--- config.mk ---
export PLATFORM = ihp-sg13g2
export DESIGN_NAME = id_ex_stage
export DESIGN_NICKNAME = d
export VERILOG_FILES = /design/src/rtl/id_ex_stage.sv
export SDC_FILE = /design/constraint.sdc
export NUM_CORES = 1
export LEC_CHECK = 0
export ABC_AREA = 1
export BUFFER_PORTS_ARGS = -buffer_cell sg13g2_buf_4
export CORE_UTILIZATION = 45
export CTS_CLUSTER_SIZE = 8
export DETAILED_ROUTE_END_ITERATION = 10
export GPL_TIMING_DRIVEN = 0
export PLACE_DENSITY = 0.9
export SYNTH_ARGS = -nofsm -noshare
export SYNTH_HDL_FRONTEND = slang
export SYNTH_SLANG_ARGS = --single-unit
--- constraint.sdc ---
create_clock -name clk -period 1.4 [get_ports clk]
set_input_delay 0.21 -clock clk [delete_from_list [all_inputs] [get_ports clk]]
set_output_delay 0.21 -clock clk [all_outputs]
set_load 0.01 [all_outputs]
--- src/rtl/id_ex_stage.sv ---
// ID/EX pipeline register with load-use hazard detection and a saturating bubble counter.
// Drives PC / IF/ID write enables combinationally from the current EX contents.
module id_ex_stage #(
  parameter int XLEN  = 32,
  parameter int CNT_W = 16
) (
  input  logic             clk,
  input  logic             rst_n,
  input  logic             id_valid,
  input  logic [XLEN-1:0]  id_pc,
  input  logic [XLEN-1:0]  id_rs1_data,
  input  logic [XLEN-1:0]  id_rs2_data,
  input  logic [XLEN-1:0]  id_imm,
  input  logic [4:0]       id_rs1,
  input  logic [4:0]       id_rs2,
  input  logic [4:0]       id_rd,
  input  logic [2:0]       id_funct3,
  input  logic             id_funct7_5,
  input  logic             id_reg_write,
  input  logic             id_mem_to_reg,
  input  logic             id_mem_read,
  input  logic             id_mem_write,
  input  logic             id_branch,
  input  logic             id_alu_src,
  input  logic [1:0]       id_alu_op,
  input  logic             flush,
  input  logic             hold,
  output logic             ex_valid,
  output logic [XLEN-1:0]  ex_pc,
  output logic [XLEN-1:0]  ex_rs1_data,
  output logic [XLEN-1:0]  ex_rs2_data,
  output logic [XLEN-1:0]  ex_imm,
  output logic [4:0]       ex_rs1,
  output logic [4:0]       ex_rs2,
  output logic [4:0]       ex_rd,
  output logic [2:0]       ex_funct3,
  output logic             ex_funct7_5,
  output logic             ex_reg_write,
  output logic             ex_mem_to_reg,
  output logic             ex_mem_read,
  output logic             ex_mem_write,
  output logic             ex_branch,
  output logic             ex_alu_src,
  output logic [1:0]       ex_alu_op,
  output logic             pc_write,
  output logic             ifid_write,
  output logic             load_use_stall,
  output logic [CNT_W-1:0] bubble_count
);

  function automatic logic [CNT_W-1:0] sat_inc(input logic [CNT_W-1:0] v);
    return (&v) ? v : v + CNT_W'(1);
  endfunction

  logic             vld_p1;
  logic [XLEN-1:0]  pc_p1, rs1_data_p1, rs2_data_p1, imm_p1;
  logic [4:0]       rs1_p1, rs2_p1, rd_p1;
  logic [2:0]       funct3_p1;
  logic             funct7_5_p1;
  logic             reg_write_p1, mem_to_reg_p1, mem_read_p1, mem_write_p1, branch_p1, alu_src_p1;
  logic [1:0]       alu_op_p1;
  logic [CNT_W-1:0] bubble_cnt_p1;
  logic             hz_p0;

  // ID stage: hazard check against the instruction currently in EX
  assign hz_p0 = id_valid & vld_p1 & mem_read_p1 & (rd_p1 != 5'd0) &
                 ((rd_p1 == id_rs1) | (rd_p1 == id_rs2));

  assign load_use_stall = hz_p0 & ~flush & ~hold;
  assign pc_write       = flush | ~(hold | hz_p0);
  assign ifid_write     = flush | ~(hold | hz_p0);

  // ID -> EX boundary
  always_ff @(posedge clk) begin
    if (!rst_n) begin
      vld_p1        <= 1'b0;
      pc_p1         <= '0;
      rs1_data_p1   <= '0;
      rs2_data_p1   <= '0;
      imm_p1        <= '0;
      rs1_p1        <= '0;
      rs2_p1        <= '0;
      rd_p1         <= '0;
      funct3_p1     <= '0;
      funct7_5_p1   <= 1'b0;
      reg_write_p1  <= 1'b0;
      mem_to_reg_p1 <= 1'b0;
      mem_read_p1   <= 1'b0;
      mem_write_p1  <= 1'b0;
      branch_p1     <= 1'b0;
      alu_src_p1    <= 1'b0;
      alu_op_p1     <= '0;
      bubble_cnt_p1 <= '0;
    end else begin
      if (flush || !hold) begin
        pc_p1       <= id_pc;
        rs1_data_p1 <= id_rs1_data;
        rs2_data_p1 <= id_rs2_data;
        imm_p1      <= id_imm;
        rs1_p1      <= id_rs1;
        rs2_p1      <= id_rs2;
        rd_p1       <= id_rd;
        funct3_p1   <= id_funct3;
        funct7_5_p1 <= id_funct7_5;
      end
      if (flush || (!hold && hz_p0)) begin
        vld_p1        <= 1'b0;
        reg_write_p1  <= 1'b0;
        mem_to_reg_p1 <= 1'b0;
        mem_read_p1   <= 1'b0;
        mem_write_p1  <= 1'b0;
        branch_p1     <= 1'b0;
        alu_src_p1    <= 1'b0;
        alu_op_p1     <= '0;
      end else if (!hold) begin
        vld_p1        <= id_valid;
        reg_write_p1  <= id_reg_write  & id_valid;
        mem_to_reg_p1 <= id_mem_to_reg & id_valid;
        mem_read_p1   <= id_mem_read   & id_valid;
        mem_write_p1  <= id_mem_write  & id_valid;
        branch_p1     <= id_branch     & id_valid;
        alu_src_p1    <= id_alu_src    & id_valid;
        alu_op_p1     <= id_alu_op & {2{id_valid}};
      end
      if (!flush && !hold && hz_p0)
        bubble_cnt_p1 <= sat_inc(bubble_cnt_p1);
    end
  end

  assign ex_valid      = vld_p1;
  assign ex_pc         = pc_p1;
  assign ex_rs1_data   = rs1_data_p1;
  assign ex_rs2_data   = rs2_data_p1;
  assign ex_imm        = imm_p1;
  assign ex_rs1        = rs1_p1;
  assign ex_rs2        = rs2_p1;
  assign ex_rd         = rd_p1;
  assign ex_funct3     = funct3_p1;
  assign ex_funct7_5   = funct7_5_p1;
  assign ex_reg_write  = reg_write_p1;
  assign ex_mem_to_reg = mem_to_reg_p1;
  assign ex_mem_read   = mem_read_p1;
  assign ex_mem_write  = mem_write_p1;
  assign ex_branch     = branch_p1;
  assign ex_alu_src    = alu_src_p1;
  assign ex_alu_op     = alu_op_p1;
  assign bubble_count  = bubble_cnt_p1;

endmodule

# Word level (Yosys, flattened, before mapping)
# Index checks and enable logic that the tools add are counted.
op_classes:
  n_reduce_logical: 11
  n_bitwise: 21
  add_sub_neg: 1
  eq_ne: 2
op_table:
  columns: ["op", "n"]
  rows:
  - ["$add 16x1->16 const B", 1]
  - ["$reduce_and 16->1", 1]
  - ["$and 1x1->1", 12]
  - ["$eq 5x5->1", 2]
  - ["$not 1->1", 5]
  - ["$reduce_bool 5->1", 1]
  - ["$logic_and 1x1->1", 3]
  - ["$or 1x1->1", 3]
  - ["$and 2x2->2", 1]
  - ["$logic_not 1->1", 2]
  - ["$logic_or 1x1->1", 2]
  - ["$reduce_and 2->1", 1]
  - ["$reduce_or 2->1", 1]
totals:
  output_inout_bits: 175
  ff_bits: 172

# Depth between registers and ports, before layout
# Gate-level depths: netlist of run 1.
logic_depth:
  depth_word: 7
  depth_mapped: 12
  ltp_nobuf: 12

# Worst setup path before layout of run 1
# OpenSTA, ideal clock, no wires.
synth_timing:
  path_type: "reg2reg"
  from: "register bubble_cnt_p1[0], in the netlist bubble_count[0]"
  to: "register bubble_cnt_p1[9], in the netlist bubble_count[9]"
  arrival_ps: 1375
  stages_incl_launch_ff: 13
  path_buffers: 2
  path_slack_ps: -94
  setup_time_ps: 119
  period_less_slack_ps: 1494
  path_cell_list: "dfrbpq_1 -> nand2_2 -> nor3_2 -> nand4_1 -> nor3_2 -> nand3_1 -> nor3_2 -> nand3_1 -> buf_4 -> buf_8 -> nand3_1 -> nand2_2 -> nor2_2"
synth_between:
  elab_chain_cells: 3
  elab_cells_between_ends: 4
  classes_between: "1 x add/sub; 1 x bitwise; 2 x reduce/logical"
synth_lines:
  columns: ["item", "line_no", "rtl"]
  rows:
  - ["start: declaration", "62", "logic [CNT_W-1:0] bubble_cnt_p1;"]
  - ["start signal: assignment", "126", "bubble_cnt_p1 <= sat_inc(bubble_cnt_p1);"]
  - ["branches (longest 3 deep; another with $add 16x1->16)", null, null]
# Several ways; the timed one is not identified.
# A chain may end at the register's enable or synchronous reset.

# Worst setup path after layout of run 1
layout_timing:
  from: "register rd_p1[2], in the netlist ex_rd[2]"
  to: "output load_use_stall"
layout_between:
  elab_chain_cells: 5
  elab_cells_between_ends: 8
  classes_between: "2 x eq/ne; 5 x bitwise; 1 x reduce/logical"
layout_lines:
  columns: ["item", "line_no", "rtl"]
  rows:
  - ["start: declaration", "57", "logic [4:0] rs1_p1, rs2_p1, rd_p1;"]
  - ["start signal: assignment", "102", "rd_p1 <= id_rd;"]
  - ["$eq 5x5->1 / $reduce_bool 5->1 (equally long branches)", "67, 66", null]
  - ["$or 1x1->1 / $and 1x1->1 (equally long branches)", "67, 66", null]
  - ["$and 1x1->1 *", "66", "assign hz_p0 = id_valid & vld_p1 & mem_read_p1 & (rd_p1 != 5'd0) &"]
  - ["$and 1x1->1 * (2 in a row)", "69", "assign load_use_stall = hz_p0 & ~flush & ~hold;"]
  - ["end: declaration", "47", "output logic load_use_stall,"]
# Every way passes the cells marked *; elsewhere a longest branch is shown, timed or not.

==> run_results.csv, run 1 <==
group,metric,value,unit
status,status,"finished with violations",
status,violations,"fanout limit, setup timing",
clocking,cts.sinks,172,
synth,synth_cell_types,21,
drt,drtIter0Drc,457,
synth,avgSynthCellArea,16.76,sq um
flow_run,max_cap_violations,0,
worst_setup_path,crit_path_top_delay_cell,"dfrbpq_2",
cells_and_area,drive_gt1_share,30.87,%
placement,hpwl,31880,um
floorplan,core_region_area,29470,sq um
cells_and_area,final_common_cell,"buf_4",
sta,max_clock_freq,0.5852,GHz
floorplan,rows,45,
sta,hold_violations,0,
sta,skew,0.003675,ns
clocking,cts_buffer_depth,3,
drt,dr.pass1.iters,4,
synth,syn_inst,813,
clocking,root_buffer,"buf_8",
worst_setup_path,endpoint_kind,"output pin",
sta,setup_viol,19,
worst_setup_path,path_max_fanout,3,
synth,ys_ff_latch,172,
floorplan,fp.dieArea,43680,sq um
drt,wl,41010,um
synth,ys_seq_area_share,61.85,%
worst_setup_path,cp.arrival,1.50,ns
sta,fin_ws,-0.3089,ns
floorplan,die_x,209,um
clocking,h-tree-depth,5,
grt,grt_pass1_vias,7842,
clocking,clk_latency,0.37,ns
drt,viasPerCell,5.283,
sta,min_period,1.709,ns
grt,globalRoute.totalOverflow,0,
cells_and_area,post-route-util,75.58,%
power,power_density,600.4,nW/um^2
sta,slew-limit-headroom,89.96,%
drt,drc,0,
worst_setup_path,max_stage_delay,0.19,ns
sta,drv_slew,0,
sta,fanout_violations,1,
grt,grt_max_degree,17,
cells_and_area,area_delta_synth_final,63.51,%
floorplan,tap_cells,0,
power,p_leak,664.6,nW
worst_hold_path,hp-class,"in2reg",
floorplan,initial_core_util,46.22,%
clocking,cts_tree,"built",
grt,grt_usage,12.38,%
grt,grt_first_pass_wirelength,61050,um
synth,netlist_area,13620,sq um
cells_and_area,num-fill-cells,1189,
cells_and_area,final_cell_mix,"buf_4 (338), inv_1 (173), tiehi (172)",
sta,tightestPinTransition,0.2518,ns
worst_setup_path,start_kind,"register",
power,ir_worst_vdd,8.805,mV
placement,place_congestion,0.5938,
drt,vias,7787,
drt,post_drt_wl_per_cell,27.82,um
sta,period_share,122.1,%
floorplan,die_h,209,um
clocking,hold_buffers,0,
worst_setup_path,required,1.19,ns
cells_and_area,diodes,0,
placement,pre_cts_slack,-0.8010,ns
clocking,numCtsBuffers,49,
cells_and_area,nNetsFinal,1623,
sta,grt_setup_unrepaired,"true",
synth,ys_warn_count,1,
floorplan,ios,335,
worst_setup_path,crit_chain,"xor2_1 > nor2_1 > nand3_1 > o21ai_1 > nand3_1 > nor2_2 > buf_2 > buf_8 > buf_8",
drt,postRouteAntennaNets,0,
worst_setup_path,critPathKind,"reg2out",
clocking,path_clk_slew,0.03,ns
placement,io_buffers,332,
grt,antenna_found_initial,0,
==> cell usage after synthesis <==
master | number | area, sq um
xor2_1 | 4 | 58.06
nor3_2 | 4 | 65.32
buf_2 | 1 | 9.072
nand3_1 | 18 | 163.3
a21oi_1 | 164 | 1488
nor2_1 | 21 | 152.4
nor2b_1 | 6 | 54.43
nand2_2 | 5 | 54.43
inv_1 | 165 | 898.1
buf_8 | 1 | 23.59
nand4_1 | 2 | 21.77
nor2_2 | 2 | 21.77
nor3_1 | 3 | 27.22
nand2_1 | 22 | 159.7
tiehi | 1 | 7.258
a22oi_1 | 9 | 97.64
xnor2_1 | 9 | 130.6
dfrbpq_1 | 172 | 8426
buf_1 | 53 | 384.7
buf_4 | 2 | 29.03
o21ai_1 | 149 | 1352
==> layout make-up <==
type / count / area [sq um] / area share, %
flip-flops and latches: 172 / 8441 / 37.89
inverters: 165 / 905.4 / 4.064
multi-input cells: 418 / 3935 / 17.67
clock inverters: 12 / 65.32 / 0.2932
repair buffers: 430 / 5719 / 25.67
clock buffers: 50 / 1511 / 6.785
tie cells: 172 / 1248 / 5.604
plain buffers: 55 / 451.8 / 2.028
==> where the power goes <==
part	total (mW)	internal [mW]	switching, mW
Clock	5.05	3.42	1.62
Combinational	1.24	0.644	0.599
Sequential	7.09	6.97	0.112
==> critical path, delay by kind of cell, from the launching register on <==
kind / cells / cell delay, ns
AOI/OAI and AO/OA: 1 / 0.16
xor gates and xnor gates: 1 / 0.10
buffers and inverters: 3 / 0.24
DFF: 1 / 0.19
and+or+nand+nor: 4 / 0.42
==> worst paths after layout <==
check	slack (ns)	from	to	depth (start not counted)
max reg2reg	-0.27	ex_rd[2]	bubble_count[7]	12
min	0.03	id_branch	ex_branch	3
min reg2reg	0.29	ex_rs2_data[2]	ex_rs2_data[2]	2
max	-0.31	ex_rd[2]	load_use_stall	9
==> metrics by stage <==
stage	cell area (sq um)	hold WS (ns)	std cells	TNS, ns	total power, mW
after global placement	19690	0.2774	1316	-42.26	8.238
after detailed placement	20070	0.2813	1369	-87.49	8.321
after CTS	22240	0.01728	1478	-5.910	13.38
after global routing	22280	0.006547	1474	-6.349	13.74
after floorplan	14870	0.2899	984	-0.2863	7.515
final	22280	0.03360	1474	-4.447	13.38
==> layer usage <==
layer / wire (um) / GRT usage (%)
Metal5: 0 / 0
Metal2: 22220 / 32.83
Metal4: 2101 / 0.9132
Metal3: 16690 / 17.62
==> cells by family after synthesis <==
| logic type | after synthesis | synth area share (%) |
|---|---|---|
| other cells | 1 | 0.05327 |
| compound gates | 322 | 21.56 |
| flops | 172 | 61.85 |
| xor+xnor | 13 | 1.385 |
| simple gates | 83 | 5.287 |
| buf+inv | 222 | 9.868 |
==> repair_timing <==
item	in CTS	in global routing
pin swaps	23	19
setup endpoints to repair	153	122
setup buffers	52	10
resized for setup	57	15
No activity file was read; power rests on OpenSTA's default activity.
==> inputs of run 2 (changes only) <==
- HOLD_SLACK_MARGIN: not set -> 0.08
==> run_results.csv, run 2 (synthesis results as in run 1) <==
group,metric,value,unit
placement,io_buffers,332,
drt,vias,9276,
drt,viasPerCell,5.698,
placement,placed_cells,1369,
sta,timing.hold.ws,0.09847,ns
cells_and_area,final_cell_mix,"buf_4 (340), tiehi (172), inv_1 (171)",
floorplan,ios,335,
status,violations,"fanout limit, setup timing",
worst_setup_path,worstReg2RegEnd,"bubble_count[3]",
worst_setup_path,rrSetupSlack,-0.32,ns
sta,skew,0.005133,ns
sta,period_share,125.0,%
grt,grt_max_degree,17,
worst_setup_path,start_kind,"register",
sta,setup_viol,19,
grt,grt_usage,15.55,%
sta,tightestPinTransition,0.2830,ns
grt,grt_pass1_vias,9093,
sta,slew-limit-headroom,88.71,%
floorplan,die_x,209,um
clocking,numCtsBuffers,49,
clocking,cts_tree,"built",
cells_and_area,drive_gt1_share,28.69,%
placement,place_congestion,0.5938,
sta,grt_setup_unrepaired,"true",
drt,post_drt_wl_per_cell,32.05,um
clocking,clk_latency,0.37,ns
clocking,path_clk_slew,0.03,ns
cells_and_area,final_common_cell,"buf_4",
worst_setup_path,endpoint_kind,"output pin",
floorplan,core_region_area,29470,sq um
clocking,h-tree-depth,5,
sta,min_period,1.750,ns
power,ir_worst_vdd,8.833,mV
sta,drv_slew,0,
sta,fanout_violations,1,
cells_and_area,area_delta_synth_final,82.39,%
sta,max_clock_freq,0.5715,GHz
worst_setup_path,reg2reg_depth,13,
grt,grt_first_pass_wirelength,75510,um
drt,postRouteAntennaNets,0,
floorplan,die_h,209,um
worst_setup_path,required,1.19,ns
worst_hold_path,holdPathEnd,"ex_pc[27]",
cells_and_area,diodes,0,
worst_setup_path,cp.arrival,1.54,ns
drt,wl,52180,um
clocking,cts.sinks,172,
worst_hold_path,hp-class,"in2reg",
cells_and_area,final_cells,1628,
drt,drtIter0Drc,797,
drt,drc,0,
floorplan,rows,45,
worst_setup_path,crit_start,"ex_rd[2]",
cells_and_area,post-route-util,84.31,%
placement,pre_cts_slack,-0.8010,ns
floorplan,initial_core_util,46.22,%
worst_hold_path,min_from,"id_pc[27]",
clocking,root_buffer,"buf_8",
worst_setup_path,path_max_fanout,4,
worst_hold_path,min_path_cells,3,
cells_and_area,nNetsFinal,1777,
worst_setup_path,r2r-start,"bubble_count[1]",
worst_setup_path,critPathKind,"reg2out",
power,p_leak,586.6,nW
drt,dr.pass1.iters,5,
floorplan,tap_cells,0,
cells_and_area,final_area,24850,sq um
sta,fin_ws,-0.3497,ns
placement,place_area,20070,sq um
grt,globalRoute.totalOverflow,0,
power,power_density,557.2,nW/um^2
flow_run,max_cap_violations,0,
grt,antenna_found_initial,0,
status,status,"finished with violations",
clocking,cts_buffer_depth,3,
floorplan,fp.dieArea,43680,sq um
placement,hpwl,31880,um
sta,hold_violations,0,
[run 2: cell count changes in the layout (fill, tap and decap cells not counted), sizes merged]
cell         previous run  this run
dlygate4sd3             0       153
buf                   535       536
[run 2: worst max path at each step]
stage,end,slack [ns],depth (start not counted)
finish,load_use_stall,-0.35,9
detailed placement,pc_write,-0.80,12
CTS,load_use_stall,-0.29,9
global route,load_use_stall,-0.46,9
global placement,pc_write,-0.42,9
floorplan,bubble_count[9],-0.05,12
[run 2: worst max-delay path: stages, from the launching register on]
cell      delay, ns
dfrbpq_2       0.21
xor2_1         0.12
nor2_1         0.08
nand3_1        0.09
o21ai_1        0.16
nand3_1        0.17
nor2_2         0.09
buf_2          0.11
buf_8          0.08
buf_8          0.06
[run 2: layout make-up]
| type | instances | area, sq um |
|---|---|---|
| flip-flops and latches | 172 | 8441 |
| repair buffers | 584 | 8256 |
| fillers | 883 | 4625 |
| multi-input cells | 418 | 3968 |
| clock buffers | 50 | 1511 |
| tie cells | 172 | 1248 |
| inverters | 165 | 909.0 |
| plain buffers | 55 | 451.8 |
| clock inverters | 12 | 65.32 |
[run 2: repair_timing]
item                       in CTS  in global routing
gates resized for setup        57                 31
setup buffers                  52                 12
hold buffers                  153                  0
setup endpoints to repair     153                126
cloned                          0                  0
pin swaps                      23                 18
hold endpoints to repair      153                  0
[run 2: through the flow]
step | setup TNS (ns) | power [mW]
after global placement | -42.26 | 8.238
after floorplan | -0.2863 | 7.515
after global routing | -7.475 | 14.18
after detailed placement | -87.49 | 8.321
final | -5.150 | 13.85
after CTS | -5.910 | 13.66
[run 2: report_power, final]
group | internal, mW | switching [mW] | total [mW]
Clock | 3.42 | 1.72 | 5.14
Sequential | 6.97 | 0.132 | 7.10
Combinational | 0.873 | 0.731 | 1.60
[run 2: per-layer routing]
metal   up-vias  wire, um  GRT usage [%]
Metal1     4235         -              -
Metal2     4474     28170          43.83
Metal3      563     18880          19.04
Metal4        4      5112          2.529
Metal5        -         9              0
